$ cat config.mk
export PLATFORM = asap7
export DESIGN_NAME = vga_timing_ctrl
export DESIGN_NICKNAME = d
export VERILOG_FILES = /design/src/rtl/vga_timing_pkg.sv /design/src/rtl/vga_sig_delay.sv /design/src/rtl/vga_timing_ctrl.sv
export SDC_FILE = /design/constraint.sdc
export NUM_CORES = 1
export LEC_CHECK = 0
export BUFFER_PORTS_ARGS = -buffer_cell BUFx2_ASAP7_75t_R
export CAP_MARGIN = 10
export CORE_ASPECT_RATIO = 1.1
export CORE_MARGIN = 1
export CORE_UTILIZATION = 45
export CORNER = TC
export DETAILED_ROUTE_END_ITERATION = 7
export PLACE_DENSITY = 0.82
export SLEW_MARGIN = 20
export SYNTH_ARGS = -nofsm -noshare
export SYNTH_HDL_FRONTEND = slang
export SYNTH_SLANG_ARGS = --single-unit
$ cat constraint.sdc
# times in ps, capacitances in fF
create_clock -name vga_clk -period 320 [get_ports vga_clk]
set_clock_uncertainty 20 [all_clocks]
set_input_delay 32 -clock vga_clk [delete_from_list [all_inputs] [get_ports vga_clk]]
set_output_delay 32 -clock vga_clk [all_outputs]
set_load 5 [all_outputs]
$ cat src/rtl/vga_timing_pkg.sv
// Shared VGA 640x480@60 timing constants and helpers for the display-side blocks.
package vga_timing_pkg;

  localparam int CNT_W   = 12;
  localparam int COORD_W = 10;
  localparam int PIX_W   = 24;

  typedef logic [CNT_W-1:0]   cnt_t;
  typedef logic [COORD_W-1:0] coord_t;
  typedef logic [PIX_W-1:0]   pix_t;

  localparam int H_SYNC_DEF   = 96;
  localparam int H_BACK_DEF   = 48;
  localparam int H_ACTIVE_DEF = 640;
  localparam int H_FRONT_DEF  = 16;
  localparam int V_SYNC_DEF   = 2;
  localparam int V_BACK_DEF   = 33;
  localparam int V_ACTIVE_DEF = 480;
  localparam int V_FRONT_DEF  = 10;

  function automatic int span_total(input int sync, input int back, input int active, input int front);
    return sync + back + active + front;
  endfunction

  function automatic int act_first(input int sync, input int back);
    return sync + back;
  endfunction

  function automatic int act_last(input int sync, input int back, input int active);
    return sync + back + active - 1;
  endfunction

  localparam int H_TOTAL_DEF     = span_total(H_SYNC_DEF, H_BACK_DEF, H_ACTIVE_DEF, H_FRONT_DEF);
  localparam int V_TOTAL_DEF     = span_total(V_SYNC_DEF, V_BACK_DEF, V_ACTIVE_DEF, V_FRONT_DEF);
  localparam int H_ACT_FIRST_DEF = act_first(H_SYNC_DEF, H_BACK_DEF);
  localparam int H_ACT_LAST_DEF  = act_last(H_SYNC_DEF, H_BACK_DEF, H_ACTIVE_DEF);
  localparam int V_ACT_FIRST_DEF = act_first(V_SYNC_DEF, V_BACK_DEF);
  localparam int V_ACT_LAST_DEF  = act_last(V_SYNC_DEF, V_BACK_DEF, V_ACTIVE_DEF);

  // Pin-side control bundle; syncs are active-low so idle means high.
  typedef struct packed {
    logic hsync;
    logic vsync;
    logic de;
    logic frame;
  } ctl_t;

  localparam ctl_t CTL_IDLE = '{hsync: 1'b1, vsync: 1'b1, de: 1'b0, frame: 1'b0};

endpackage

$ cat src/rtl/vga_sig_delay.sv
// Fixed-depth shift register with async active-high clear to a chosen value.
module vga_sig_delay #(
  parameter int            W       = 1,
  parameter int            DEPTH   = 1,
  parameter logic [W-1:0]  CLR_VAL = '0
) (
  input  logic         clk,
  input  logic         clr,
  input  logic [W-1:0] d,
  output logic [W-1:0] q
);

  logic [W-1:0] stage [DEPTH];

  always_ff @(posedge clk or posedge clr) begin
    if (clr) begin
      for (int i = 0; i < DEPTH; i++) stage[i] <= CLR_VAL;
    end else begin
      stage[0] <= d;
      for (int i = 1; i < DEPTH; i++) stage[i] <= stage[i-1];
    end
  end

  assign q = stage[DEPTH-1];

endmodule

$ cat src/rtl/vga_timing_ctrl.sv
// VGA raster timing: counters drive pixel requests; syncs/de are delayed to meet
// the returning pixel data so everything lands on the pins together.
module vga_timing_ctrl
  import vga_timing_pkg::*;
#(
  parameter int H_SYNC   = H_SYNC_DEF,
  parameter int H_BACK   = H_BACK_DEF,
  parameter int H_ACTIVE = H_ACTIVE_DEF,
  parameter int H_FRONT  = H_FRONT_DEF,
  parameter int V_SYNC   = V_SYNC_DEF,
  parameter int V_BACK   = V_BACK_DEF,
  parameter int V_ACTIVE = V_ACTIVE_DEF,
  parameter int V_FRONT  = V_FRONT_DEF,
  parameter int PIX_LAT  = 1
) (
  input  logic               vga_clk,
  input  logic               rst,
  input  logic [PIX_W-1:0]   pos_data,
  output logic [COORD_W-1:0] pos_x,
  output logic [COORD_W-1:0] pos_y,
  output logic               pix_req,
  output logic               hsync,
  output logic               vsync,
  output logic               de,
  output logic [PIX_W-1:0]   rgb,
  output logic               frame_start
);

  localparam int   H_TOTAL  = span_total(H_SYNC, H_BACK, H_ACTIVE, H_FRONT);
  localparam int   V_TOTAL  = span_total(V_SYNC, V_BACK, V_ACTIVE, V_FRONT);
  localparam cnt_t H_LAST   = cnt_t'(H_TOTAL - 1);
  localparam cnt_t V_LAST   = cnt_t'(V_TOTAL - 1);
  localparam cnt_t H_A_LO   = cnt_t'(act_first(H_SYNC, H_BACK));
  localparam cnt_t H_A_HI   = cnt_t'(act_last(H_SYNC, H_BACK, H_ACTIVE));
  localparam cnt_t V_A_LO   = cnt_t'(act_first(V_SYNC, V_BACK));
  localparam cnt_t V_A_HI   = cnt_t'(act_last(V_SYNC, V_BACK, V_ACTIVE));
  localparam cnt_t H_S_END  = cnt_t'(H_SYNC);
  localparam cnt_t V_S_END  = cnt_t'(V_SYNC);

  cnt_t cnt_h;
  cnt_t cnt_v;
  logic h_act;
  logic v_act;
  ctl_t raw;
  ctl_t dly;

  always_ff @(posedge vga_clk or posedge rst) begin
    if (rst) begin
      cnt_h <= '0;
      cnt_v <= '0;
    end else if (cnt_h == H_LAST) begin
      cnt_h <= '0;
      cnt_v <= (cnt_v == V_LAST) ? '0 : cnt_v + cnt_t'(1);
    end else begin
      cnt_h <= cnt_h + cnt_t'(1);
    end
  end

  assign h_act   = (cnt_h >= H_A_LO) && (cnt_h <= H_A_HI);
  assign v_act   = (cnt_v >= V_A_LO) && (cnt_v <= V_A_HI);
  assign pix_req = h_act && v_act;
  assign pos_x   = pix_req ? coord_t'(cnt_h - H_A_LO) : '0;
  assign pos_y   = pix_req ? coord_t'(cnt_v - V_A_LO) : '0;

  always_comb begin
    raw       = CTL_IDLE;
    raw.hsync = (cnt_h >= H_S_END);
    raw.vsync = (cnt_v >= V_S_END);
    raw.de    = pix_req;
    raw.frame = (cnt_h == '0) && (cnt_v == '0);
  end

  // Matches the pixel source latency so de lines up with the returned pos_data.
  vga_sig_delay #(
    .W      ($bits(ctl_t)),
    .DEPTH  (PIX_LAT),
    .CLR_VAL(CTL_IDLE)
  ) u_ctl_dly (
    .clk(vga_clk),
    .clr(rst),
    .d  (raw),
    .q  (dly)
  );

  always_ff @(posedge vga_clk or posedge rst) begin
    if (rst) begin
      hsync       <= 1'b1;
      vsync       <= 1'b1;
      de          <= 1'b0;
      frame_start <= 1'b0;
      rgb         <= '0;
    end else begin
      hsync       <= dly.hsync;
      vsync       <= dly.vsync;
      de          <= dly.de;
      frame_start <= dly.frame;
      rgb         <= dly.de ? pos_data : '0;
    end
  end

endmodule

$ cat asap7_excerpts/config.mk
# From asap7/config.mk (excerpt)
# A value set with ?= is a default, which the design's own settings replace.
export DONT_USE_CELLS          = *x1p*_ASAP7* *xp*_ASAP7*
export DONT_USE_CELLS          += SDF* ICG*
export MIN_ROUTING_LAYER       ?= M2
export MIN_CLK_ROUTING_LAYER   ?= M4
export MAX_ROUTING_LAYER       ?= M7
$ cat asap7_excerpts/tech.lef
# From asap7/lef/asap7_tech_1x_201209.lef (excerpt)
LAYER M2
  TYPE ROUTING ;
  DIRECTION HORIZONTAL ;
  WIDTH 0.018 ;
  PITCH 0.045 0.036 ;
END M2
LAYER M3
  TYPE ROUTING ;
  DIRECTION VERTICAL ;
  PITCH 0.036 ;
  WIDTH 0.018 ;
END M3
LAYER M4
  TYPE ROUTING ;
  DIRECTION HORIZONTAL ;
  PITCH 0.048 ;
  WIDTH 0.024 ;
END M4
LAYER M5
  TYPE ROUTING ;
  DIRECTION VERTICAL ;
  PITCH 0.048 ;
  WIDTH 0.024 ;
END M5
LAYER M6
  TYPE ROUTING ;
  DIRECTION HORIZONTAL ;
  PITCH 0.064 ;
  WIDTH 0.032 ;
END M6
LAYER M7
  TYPE ROUTING ;
  DIRECTION VERTICAL ;
  PITCH 0.064 ;
  WIDTH 0.032 ;
  TYPE ROUTING ;
  DIRECTION VERTICAL ;
END M7
# From asap7/lef/asap7sc7p5t_28_R_1x_220121a.lef (excerpt)
SITE asap7sc7p5t
  CLASS CORE ;
  SIZE 0.054 BY 0.270 ;
END asap7sc7p5t
$ cat asap7_excerpts/setRC.tcl
# From asap7/setRC.tcl (excerpt)
# Resistance in kohm and capacitance in fF, per um of wire. Final timing uses extracted values instead.
set_layer_rc -layer M2 -resistance 4.62311E-02 -capacitance 1.84542E-01
set_layer_rc -layer M3 -resistance 3.63251E-02 -capacitance 1.53955E-01
set_layer_rc -layer M4 -resistance 2.03083E-02 -capacitance 1.89434E-01
set_layer_rc -layer M5 -resistance 1.93005E-02 -capacitance 1.71593E-01
set_layer_rc -layer M6 -resistance 1.18619E-02 -capacitance 1.76146E-01
set_layer_rc -layer M7 -resistance 1.25311E-02 -capacitance 1.47030E-01
set_wire_rc -signal -resistance 3.23151E-02 -capacitance 1.73323E-01
set_wire_rc -clock -resistance 5.13971E-02 -capacitance 1.44549E-01
$ cat asap7_excerpts/cells.lib
/* An excerpt, not the whole library; the values are those that the flow read. It holds, for a
   selection of cell families, the type with the most instances after synthesis (run 1). Some cells
   of the worst setup path after synthesis (run 1) are included. Delay tables are given for some
   arcs of that path, cut to the rows and columns near its slews and loads. Of an arc's conditions,
   only those that set its delay on the path are kept. All files have the units and conditions of
   the first. Everything else is left out. */
/* asap7/lib/NLDM/asap7sc7p5t_INVBUF_RVT_TT_nldm_220122.lib.gz */
library (asap7sc7p5t_INVBUF_RVT_TT_nldm_211120) {
  delay_model : table_lookup;
  capacitive_load_unit (1,ff);
  leakage_power_unit : "1pW";
  time_unit : "1ps";
  voltage_unit : "1V";
  input_threshold_pct_fall : 50;
  input_threshold_pct_rise : 50;
  nom_temperature : 25;
  nom_voltage : 0.7;
  output_threshold_pct_fall : 50;
  output_threshold_pct_rise : 50;
  slew_lower_threshold_pct_fall : 10;
  slew_lower_threshold_pct_rise : 10;
  slew_upper_threshold_pct_fall : 90;
  slew_upper_threshold_pct_rise : 90;
  operating_conditions (PVT_0P7V_25C) {
    process : 1;
    temperature : 25;
    voltage : 0.7;
  }
  lu_table_template (delay_template_7x7_x1) {
    variable_1 : input_net_transition;
    variable_2 : total_output_net_capacitance;
  }
  cell (BUFx2_ASAP7_75t_R) {
    area : 0.0729;
    leakage_power () {
      value : 136.426;
    }
    pin (Y) {
      direction : output;
      function : "A";
    }
    pin (A) {
      direction : input;
      capacitance : 0.534279;
    }
  }
  cell (BUFx6f_ASAP7_75t_R) {
    area : 0.1458;
    pin (Y) {
      direction : output;
      function : "A";
      timing () {
        related_pin : "A";
        timing_sense : positive_unate;
        timing_type : combinational;
        cell_fall (delay_template_7x7_x1) {
          index_1 ("20, 40");
          index_2 ("2.88, 5.76, 11.52");
          values ( \
            "21.2604, 23.4789, 27.2467", \
            "27.2737, 29.6023, 33.501" \
          );
        }
      }
    }
    pin (A) {
      direction : input;
      capacitance : 1.20287;
    }
  }
  cell (INVx1_ASAP7_75t_R) {
    area : 0.04374;
    leakage_power () {
      value : 51.1588;
    }
    pin (Y) {
      direction : output;
      function : "!A";
    }
    pin (A) {
      direction : input;
      capacitance : 0.619928;
    }
  }
}
/* asap7/lib/NLDM/asap7sc7p5t_SEQ_RVT_TT_nldm_220123.lib */
library (asap7sc7p5t_SEQ_RVT_TT_nldm_220123) {
  lu_table_template (delay_template_7x7) {
    variable_1 : input_net_transition;
    variable_2 : total_output_net_capacitance;
  }
  cell (DFFASRHQNx1_ASAP7_75t_R) {
    area : 0.37908;
    leakage_power () {
      value : 288.555;
    }
    pin (QN) {
      direction : output;
      function : "IQN";
      timing () {
        related_pin : "CLK";
        timing_sense : non_unate;
        timing_type : rising_edge;
        cell_fall (delay_template_7x7) {
          index_1 ("5, 10");
          index_2 ("0.72, 1.44");
          values ( \
            "52.3163, 58.133", \
            "54.0278, 59.8579" \
          );
        }
      }
    }
    pin (CLK) {
      direction : input;
      capacitance : 0.462899;
    }
    pin (D) {
      direction : input;
      capacitance : 0.561679;
    }
    pin (RESETN) {
      direction : input;
      capacitance : 0.73979;
    }
    pin (SETN) {
      direction : input;
      capacitance : 1.07945;
    }
    ff (IQN,IQNN) {
      clear : "!SETN";
      clocked_on : "CLK";
      next_state : "!D";
      preset : "!RESETN";
    }
  }
}
/* asap7/lib/NLDM/asap7sc7p5t_SIMPLE_RVT_TT_nldm_211120.lib.gz */
library (asap7sc7p5t_SIMPLE_RVT_TT_nldm_211120) {
  lu_table_template (delay_template_7x7_x1) {
    variable_1 : input_net_transition;
    variable_2 : total_output_net_capacitance;
  }
  cell (AND2x2_ASAP7_75t_R) {
    area : 0.08748;
    leakage_power () {
      value : 149.786;
    }
    pin (Y) {
      direction : output;
      function : "(A * B)";
    }
    pin (A) {
      direction : input;
      capacitance : 0.483326;
    }
    pin (B) {
      direction : input;
      capacitance : 0.526322;
    }
  }
  cell (OR5x1_ASAP7_75t_R) {
    area : 0.11664;
    pin (Y) {
      direction : output;
      function : "(A) + (B) + (C) + (D) + (E)";
      timing () {
        related_pin : "E";
        timing_sense : positive_unate;
        timing_type : combinational;
        cell_fall (delay_template_7x7_x1) {
          index_1 ("10, 20");
          index_2 ("2.88, 5.76");
          values ( \
            "58.3369, 70.1981", \
            "60.2208, 72.0801" \
          );
        }
      }
    }
    pin (A) {
      direction : input;
      capacitance : 0.516661;
    }
    pin (B) {
      direction : input;
      capacitance : 0.469667;
    }
    pin (C) {
      direction : input;
      capacitance : 0.468006;
    }
    pin (D) {
      direction : input;
      capacitance : 0.468636;
    }
    pin (E) {
      direction : input;
      capacitance : 0.505944;
    }
  }
  cell (XOR2x2_ASAP7_75t_R) {
    area : 0.16038;
    pin (Y) {
      direction : output;
      function : "(A * !B) + (!A * B)";
      timing () {
        related_pin : "B";
        timing_sense : negative_unate;
        timing_type : combinational;
        when : "A";
        cell_rise (delay_template_7x7_x1) {
          index_1 ("10, 20");
          index_2 ("1.44, 2.88, 5.76");
          values ( \
            "34.2749, 38.0655, 44.5554", \
            "37.7394, 41.5295, 48.0387" \
          );
        }
      }
    }
    pin (A) {
      direction : input;
      capacitance : 0.920837;
    }
    pin (B) {
      direction : input;
      capacitance : 0.972031;
    }
  }
}
# Word level (Yosys, flattened, before mapping)
# Index checks and enable logic that the tools add are counted.
classes:
  addsub: 4
  n_lt_le_gt_ge: 6
  eq_ne: 2
  n_mux: 5
  n_reduce_logical: 6
op_table:
  columns: ["cell", "count"]
  rows:
  - ["$add A12 B1 Y12 const B", 2]
  - ["$eq A12 B10 Y1 const B", 2]
  - ["$le A12 B10 Y1 const B", 2]
  - ["$logic_not A12 Y1", 2]
  - ["$mux W12", 2]
  - ["$mux W24", 1]
  - ["$mux W10", 2]
  - ["$ge A12 B2 Y1 const B", 1]
  - ["$ge A12 B6 Y1 const B", 1]
  - ["$ge A12 B7 Y1 const B", 1]
  - ["$ge A12 B8 Y1 const B", 1]
  - ["$sub A10 B6 Y10 const B", 1]
  - ["$sub A10 B8 Y10 const B", 1]
  - ["$logic_and A1 B1 Y1", 4]
word_totals:
  ff_bits: 56
  in_bits: 26
  out_inout_bits: 49
  word_cells: 31

# Depth between registers and ports, before layout
# Gate-level depths: netlist (run 1).
depth:
  ltp_word: 4
  ltp_mapped: 7
  mapped_depth_nobuf: 4

# Cells and area by module
# A second synthesis (run 1) with hierarchy kept.
unflattened:
  hier_cells: 280
  area_unflattened_um2: 41.451
modules_own_cells:
  columns: ["mod", "instances", "cells_each", "area_per_inst_um2", "seq_area_each_um2"]
  rows:
  - ["vga_timing_ctrl", 1, 270, 39.526, 19.712]
  - ["vga_sig_delay", 1, 10, 1.925, 1.516]

# Worst setup path before layout (run 1)
# OpenSTA, ideal clock, no wires.
synth_timing:
  path_kind: "register to register"
  startpoint: "register cnt_h[4]"
  endpoint: "register cnt_v[7]"
  setup_time_ps: 19.0
  arrival_time_ps: 295.4
  required_ps: 281.0
  setup_slack_ps: -14.4
  stages_incl_launch_ff: 7
  path_buffers: 2
  synth_period_minus_slack_ps: 334.4
  cell_sequence: "DFFASRHQNx1 -> BUFx6f -> OR5x1 -> OR5x1 -> BUFx3 -> OR5x1 -> XOR2x2"
synth_via:
  elab_chain_cells: 1
synth_rtl:
  columns: ["element", "line_no", "rtl"]
  rows:
  - ["start: declaration", "vga_timing_ctrl.sv:40", "cnt_t cnt_h;"]
  - ["start signal: assignment", "vga_timing_ctrl.sv:55", "cnt_h <= cnt_h + cnt_t'(1);"]
  - ["$eq A12 B10 Y1", "vga_timing_ctrl.sv:51", "end else if (cnt_h == H_LAST) begin"]
  - ["end signal: assignment", "vga_timing_ctrl.sv:53", "cnt_v <= (cnt_v == V_LAST) ? '0 : cnt_v + cnt_t'(1);"]
  - ["end: declaration", "vga_timing_ctrl.sv:41", "cnt_t cnt_v;"]
# No other way between the ends.
# A chain may end at the register's enable or synchronous reset.

# Final worst setup path (run 1)
layout_timing:
  startpoint: "register cnt_v[3]"
  endpoint: "output pos_x[7]"
layout_via:
  elab_chain_cells: 4
  word_cells_on_any_way: 5
  classes_between: "order compare (2); mux (1); reduce/logical (2)"
layout_rtl:
  columns: ["element", "line_no", "rtl"]
  rows:
  - ["$ge A12 B6 Y1 / $le A12 B10 Y1 (equally long branches)", "vga_timing_ctrl.sv:60", "assign v_act = (cnt_v >= V_A_LO) && (cnt_v <= V_A_HI);"]
  - ["$logic_and A1 B1 Y1 (*)", "vga_timing_ctrl.sv:60", null]
  - ["$logic_and A1 B1 Y1 (*)", "vga_timing_ctrl.sv:61", "assign pix_req = h_act && v_act;"]
  - ["$mux W10 (*)", "vga_timing_ctrl.sv:62", "assign pos_x = pix_req ? coord_t'(cnt_h - H_A_LO) : '0;"]
  - ["end: declaration", "vga_timing_ctrl.sv:19", "output logic [COORD_W-1:0] pos_x,"]
# Mark *: on every way between the ends. The rest lies on a longest branch, timed or not.

# Use of the excerpt's cells after synthesis (run 1)
synth_cell_usage:
  columns: ["lib_cell", "count", "area_um2"]
  rows:
  - ["DFFASRHQNx1", 56, 21.228]
  - ["INVx1", 47, 2.056]
  - ["AND2x2", 30, 2.624]
  - ["BUFx2", 17, 1.239]
  - ["XOR2x2", 10, 1.604]
  - ["OR5x1", 4, 0.467]
  - ["BUFx6f", 1, 0.146]
  - ["types not in the excerpt (22)", 110, 11.824]
  - ["all cells", 275, 41.188]

# Slew, load and delay along the worst setup path after synthesis (run 1)
# OpenSTA, ideal clock, no wires.
synth_path_start:
  path_kind: "register to register"
  launch_clk_at_ps: 0.0
synth_arcs:
  columns: ["lib_cell", "pins", "edge_in_out", "input_transition_ps", "fanout", "output_load_fF", "arc_delay_ps"]
  rows:
  - ["DFFASRHQNx1", "CLK to QN", "rise to fall", 0.0, 1, 1.20, 54.5]
  - ["BUFx6f", "A to Y", "fall to fall", 25.6, 7, 5.29, 24.8]
  - ["OR5x1", "E to Y", "fall to fall", 11.1, 5, 3.04, 59.2]
  - ["OR5x1", "B to Y", "fall to fall", 32.7, 1, 0.63, 45.7]
  - ["BUFx3", "A to Y", "fall to fall", 15.5, 10, 6.53, 27.2]
  - ["OR5x1", "D to Y", "fall to fall", 19.2, 1, 0.96, 49.2]
  - ["XOR2x2", "B to Y", "fall to rise", 18.0, 1, 0.56, 34.7]
synth_path_end:
  arrival_time_ps: 295.4
  required_ps: 281.0
  setup_slack_ps: -14.4

==> results.ini, run 1 <==
[sta]
timing.fmax_mhz = 2720
hold_viol_final = 0
post-route-period-util_pct = 115
setup_viol = 20
slew_headroom_pct = 55.6
rsz0062_at_grt = yes
final_max_slew_viol_count = 0
layout_setup_ws_ps = -47.6
post-route-min-period_ps = 368
worst_pin_slew_ps = 142
fin_tns_setup_ps = -875

[power_and_ir_drop]
p_per_area_nw_per_um2 = 3830
power_frac_seq_pct = 47.8
ir_worst_vdd_mv = 1.56
p_leak_nw = 61.8
p_int_mw = 0.158
sw_frac_of_total_pct = 33.5
p_switching_mw = 0.0793
pwr-share-comb_pct = 11.0
clkPwrFrac_pct = 41.2

[run]
cap_viol_max_count = 0

[die]
row_count = 36
die_w_um = 11.1
io_pins = 75
chipHeight_um = 12.0
coreArea_sq_um = 88.2
initial_core_util_pct = 46.7
die_area_sq_um = 134

[min_path]
hold_path.class = primary input to async pin

[cells_and_area]
final_cell_mix = BUFx2, DFFASRHQNx1, TIEHIx1
num_antenna_cells = 0
layout-drive-gt1-share_pct = 55.4
final_area_sq_um = 61.8
multi_input_area_sq_um = 17.3
nNetsFinal = 541
syn_to_final_growth_pct = 50.1
fillers = 406
layout_commonest_cell = BUFx2
final-seq-area_sq_um = 21.2

[route]
vias = 3522
drt_iter0_drc = 77
drtPass1Iterations = 3
routedWlPerCell_um = 1.79
via_per_inst = 5.99
totalWireLength_um = 1050
post-route-drc-count = 0
ant_nets = 0

[logic_synthesis]
synthFlopType = DFFASRHQNx1
synth_compound_area_share_pct = 6.41
synthXorXnorAreaFrac_pct = 9.35
synthCells = 275
synth-simple-area-share_pct = 23.7
synth-seq-cells = 56
yosysWarnings = 1
ys_types = 29
async_reset_ff_share_pct = 100
synthAdderAreaFrac_pct = 0
syn_avg_cell_area_sq_um = 0.150
syn_area_sq_um = 41.2
synth_comb_area_leader = simple AND/OR/NAND/NOR gates
seq_area_frac_synth_pct = 51.5

[place]
port_buffers = 73
placed_area_sq_um = 52.2
gp_congestion = 0.554
hpwl_um = 619

[run_status]
status = complete, but fails checks
violations = negative setup slack

[worst_setup_path]
cp.required_ps = 268
arrival_ps = 316
crit_path_start_kind = register
timing.setup.critical_path_class = register to output port
worstRegToRegCells = 5
worstPathMaxFanout = 5
end_kind = output port
r2r_slack_ps = 1

[cts]
cts_tree = done
cts_made_buffers = 5
root_buffer = BUFx2
htreeDepth = 2
cts_num_sinks = 56
insertion_delay_ps = 60
clkSlewWorstSetupHoldPaths_ps = 51
clock_path_buffers = 2

[global_routing]
grt_max_degree = 29
grt_pass1_wl_um = 1650
grt_usage_pct = 9.51
grt_pass1_vias = 3403
globalRouteOverflowTotal = 0

==> synthesized netlist by cell type, types with 2 or more instances <==
cell type	number	share of area [%]
DFFASRHQNx1	56	52
INVx1	47	5.0
AND2x2	30	6.4
AND4x1	24	5.9
BUFx2	17	3.0
XNOR2x2	14	5.5
AND3x1	12	2.5
XOR2x2	10	3.9
NAND2x1	8	1.7
OR3x1	8	1.7
NOR2x1	5	1.1
OR2x2	5	1.1
OR4x1	5	1.2
AO21x1	4	0.85
OA211x2	4	1.1
OAI21x1	4	1.1
OR5x1	4	1.1
OA21x2	3	0.74
AND5x1	2	0.57
AOI211x1	2	0.85
AOI21x1	2	0.57
BUFx3	2	0.42
==> layout make-up <==
class	count	share of cell area, %
clock inverter	2	0.259
clock buffer	6	0.920
tap	72	3.40
multi-input combinational	157	28.0
tie	57	4.03
inverter	47	3.35
timing repair buffer	191	25.6
sequential	56	34.3
==> cells by family after synthesis <==
| group | after synthesis |
|---|---|
| simple gates | 104 |
| buf+inv | 67 |
| flops | 56 |
| xor+xnor | 24 |
| compound gates | 22 |
| other cells | 2 |
==> timing repair <==
item	4_1_cts	5_1_grt
hold buffers	74	0
resized for setup	50	3
setup buffers	8	6
hold endpoints to repair	50	0
cloned	7	3
setup endpoints to repair	21	24
pin swaps	6	8
==> per-stage QoR <==
stage	setup slack, ps	util [%]	instances	total power, mW	hold slack, ps
finish	-47.6	70.1	588	0.237	2.44
global route	-57.2	70.1	588	0.245	5.38
CTS	-43.8	69.1	580	0.237	6.00
detailed placement	2.17	59.2	483	0.133	27.8
global placement	6.19	59.2	483	0.133	26.7
floorplan	-10.9	-	330	0.126	17.8
==> routing by layer <==
metal | vias up | wire length [um] | part of all wire [%] | global-route usage [%]
M1 | 1325 | - | - | -
M2 | 1875 | 333 | 32 | 20.8
M3 | 290 | 545 | 52 | 20.5
M4 | 32 | 147 | 14 | 2.75
M5 | 0 | 26 | 2.5 | 2.07
M6 | 0 | 0 | 0 | 0
M7 | - | 0 | 0 | 0
==> final timing paths <==
path	from	endpoint
min in group vga_clk	pos_data[16]	rgb[16]
worst min-delay path	rst	rgb[19]
worst max register to register	cnt_h[2]	cnt_h[11]
worst min register to register	u_ctl_dly.q[2]	vsync
max in group asynchronous	rst	cnt_h[6]
worst max-delay path	cnt_v[3]	pos_x[7]
==> power groups by stage <==
| stage | combinational (mW) | sequential [mW] | clock, mW |
|---|---|---|---|
| 2_1_floorplan | 0.00846 | 0.118 | 0 |
| 3_3_place_gp | 0.0147 | 0.118 | 0 |
| 3_5_place_dp | 0.0148 | 0.118 | 0 |
| 4_1_cts | 0.0251 | 0.113 | 0.0983 |
| 5_1_grt | 0.0276 | 0.113 | 0.104 |
| 6_report | 0.0261 | 0.113 | 0.0977 |
==> worst max-delay path, cell delays in order, from the launching register on <==
cell and delay (ps):
DFFASRHQNx1 69, OA211x2 45, AO21x2 31, NAND2x2 24, BUFx6f 24, AND4x1 34
BUFx3 26
==> sequential cells by signal, indices dropped and copies added (netlist names) <==
signal	count
cnt_h	12
cnt_v	12
de	1
frame_start	1
hsync	1
rgb	24
u_ctl_dly.q	4
vsync	1
No activity file was read; power rests on OpenSTA's default activity.
==> run 2, diff against run 1 <==
PLACE_DENSITY = 0.8   (was 0.82)
SYNTH_HIERARCHICAL = 1   (was not set)
SYNTH_MINIMUM_KEEP_SIZE = 0   (was not set)
clock period = 470 ps   (was 320 ps; I/O delays follow)
==> run 2 against run 1 <==
Worst setup slack better by 68 ps. Synthesized cell count is 1.8% higher. Clock power is 43% lower. Final cell count is 10% lower. Die area is 0.53% higher. The run now ends clean. Cell area is 11% lower. Count of clock-buffer cells in the layout is 1 lower. Wire length is 24% lower. Total power is 37% lower. Register-to-register slack better by 89 ps. Via count is 13% lower. Sequential power is 32% lower.
==> results.ini, run 2 <==
[min_path]
hold_path.class = primary input to async pin

[place]
port_buffers = 73  ; unchanged
dp.cells = 459  ; -5.0%
placed_area_sq_um = 49.7  ; -4.8%
place_ws_ps = 66.1  ; +63.9 ps
hpwl_um = 576  ; -6.9%
gp_congestion = 0.510  ; -8.0%

[logic_synthesis]
yosysWarnings = 33  ; +32
seq_area_frac_synth_pct = 51.2  ; -0.33 points
ys_types = 29  ; unchanged
syn_area_sq_um = 41.5  ; +0.64%
synthCells = 280  ; +1.8%
synthFlopType = DFFASRHQNx1
synth_common_cells = DFFASRHQNx1, INVx1, AND2x2, AND3x1, BUFx2
async_reset_ff_share_pct = 100  ; unchanged
synth-seq-cells = 56  ; unchanged
yosysMostFrequentCell = DFFASRHQNx1
syn_avg_cell_area_sq_um = 0.148  ; -1.2%
netlist.area_leader.share_pct = 51.2  ; -0.33 points
synth_area_leader_cell = DFFASRHQNx1
ys_top_cells_by_area = DFFASRHQNx1, AND2x2, AND3x1

[cells_and_area]
syn_to_final_growth_pct = 32.9
nNetsFinal = 483  ; -11%
final_area_sq_um = 55.1  ; -11%
num_antenna_cells = 0  ; unchanged
utilization_pct = 62.5  ; -7.6 points
largest_register_ffs = 24  ; unchanged
layout-drive-gt1-share_pct = 48.1  ; -7.3 points
fin_cells = 529  ; -10%
layout_commonest_cell = BUFx2
regMostFlops = rgb
fillers = 432  ; +6.4%
final_cell_mix = BUFx2, DFFASRHQNx1, TIEHIx1
largestRegisters = rgb x24, cnt_h x12, cnt_v x12

[die]
io_pins = 75  ; unchanged
row_count = 36  ; unchanged
initial_core_util_pct = 47.0  ; +0.30 points
die_w_um = 11.2  ; +0.26%
coreArea_sq_um = 88.2  ; unchanged
chipHeight_um = 12.1  ; +0.27%
die_area_sq_um = 135  ; +0.53%

[sta]
hold_viol_final = 0  ; unchanged
worst_pin_slew_ps = 126  ; -16.6 ps
layout_setup_ws_ps = 20.4  ; +68.0 ps
post-route-min-period_ps = 450
hold_slack_ps = 1.58  ; -0.865 ps
slew_headroom_pct = 60.8  ; +5.2 points
setup_viol = 0  ; -100%
timing.fmax_mhz = 2220
post-route-period-util_pct = 95.7
rsz0062_at_grt = no
fin_tns_setup_ps = 0  ; +875 ps
final_max_slew_viol_count = 0  ; unchanged

[route]
totalWireLength_um = 802  ; -24%
via_per_inst = 5.81  ; -2.9%
routedWlPerCell_um = 1.52  ; -15%
drtPass1Iterations = 2  ; -1
vias = 3076  ; -13%
ant_nets = 0  ; unchanged
drt_iter0_drc = 95  ; +23%
post-route-drc-count = 0  ; unchanged

[cts]
cts_num_sinks = 56  ; unchanged
root_buffer = BUFx2
htreeDepth = 2  ; unchanged
insertion_delay_ps = 59  ; about the same
cts_made_buffers = 5  ; unchanged
post_cts_resized = 0  ; -100%
clkSlewWorstSetupHoldPaths_ps = 48  ; -2 ps
cts_tree = done
clock_path_buffers = 2  ; unchanged

[global_routing]
grt_pass1_wl_um = 1330  ; -20%
globalRouteOverflowTotal = 0  ; unchanged
grt_max_degree = 28  ; -3.4%
grt_usage_pct = 7.39  ; -2.1 points
grt_pass1_vias = 3004  ; -12%

[worst_setup_path]
timing.setup.critical_path_class = register to output port
cpLargestDelayFamily = simple AND/OR/NAND/NOR gates
worstPathMaxFanout = 20  ; +15
crit_buf_inv = 1  ; -1
cp.required_ps = 403  ; +135 ps
arrival_ps = 383  ; +67 ps
end_kind = output port
slowest_delay_ps = 99  ; +30 ps
cpMaxStageDelayCell = DFFASRHQNx1
crit_path_start_kind = register
path_cells = NAND3x1, OR4x1, AND4x1, OA211x2, BUFx2

[power_and_ir_drop]
ir_worst_vdd_mv = 1.12  ; -28%
p_per_area_nw_per_um2 = 2730  ; -29%
p_total_mw = 0.150  ; -37%
p_leak_nw = 46.7  ; -24%

[run]
cap_viol_max_count = 0  ; unchanged

[run_status]
status = completed

[run 2: changes by cell type after synthesis, sizes merged, moves of 6 or more]
cell / before / now
AND4: 24 / 8
OA211: 4 / 10
XNOR2: 14 / 8
AND3: 12 / 22
[run 2: final cells by class]
type	instances	area, sq um	share of cell area [%]
Sequential cell	56	21.2	38.5
Multi-Input combinational cell	150	16.1	29.2
Timing Repair Buffer	138	10.4	18.9
Tie cell	57	2.49	4.53
Inverter	49	2.30	4.18
Tap cell	72	2.10	3.81
Clock buffer	5	0.365	0.662
Clock inverter	2	0.146	0.265
[run 2: cells by family after synthesis]
logic type | share of synthesized area (%)
buffers and inverters | 9.74
AO/OA/AOI/OAI | 8.09
other | 0.317
AND/OR/NAND/NOR | 22.9
XOR/XNOR | 7.74
flip-flops | 51.2
[run 2: tightest hold or removal path: stages]
cell and delay, ps:
BUFx2 15, BUFx2 19, INVx2 42
[run 2: final timing paths]
check                               startpoint     endpoint  slack [ps]  cells past startpoint
max in group asynchronous                  rst  frame_start         319                      4
worst min register to register  u_ctl_dly/q[2]        vsync          25                      1
worst max register to register        cnt_h[4]    cnt_v[10]          90                      4
min in group vga_clk               pos_data[7]       rgb[7]          10                      4
worst min-delay path                       rst           de           2                      3
worst max-delay path                  cnt_v[4]     pos_y[3]          20                      5
[run 2: where the power goes]
| part | switching, mW | total [mW] | leakage (nW) | internal [mW] |
|---|---|---|---|---|
| clock | 0.0428 | 0.0557 | 0.495 | 0.0129 |
| sequential | 0 | 0.0771 | 8.06 | 0.0771 |
| combinational | 0.00918 | 0.0175 | 38.2 | 0.00832 |
| total | 0.0520 | 0.150 | 46.7 | 0.0983 |
[run 2: timing repair]
action | in CTS | in global routing
endpoints found under the setup margin | 5 | 5
setup buffers | 5 | 7
hold endpoints to repair | 51 | 0
cloned | 0 | 0
hold buffers | 51 | 0
pin swaps | 0 | 0
[run 2: per-layer routing]
metal	global-route usage, %	wire length (um)
M2	15.5	258
M3	15.7	413
M4	2.72	99
M5	2.13	31
M6	0	0
M7	0	0
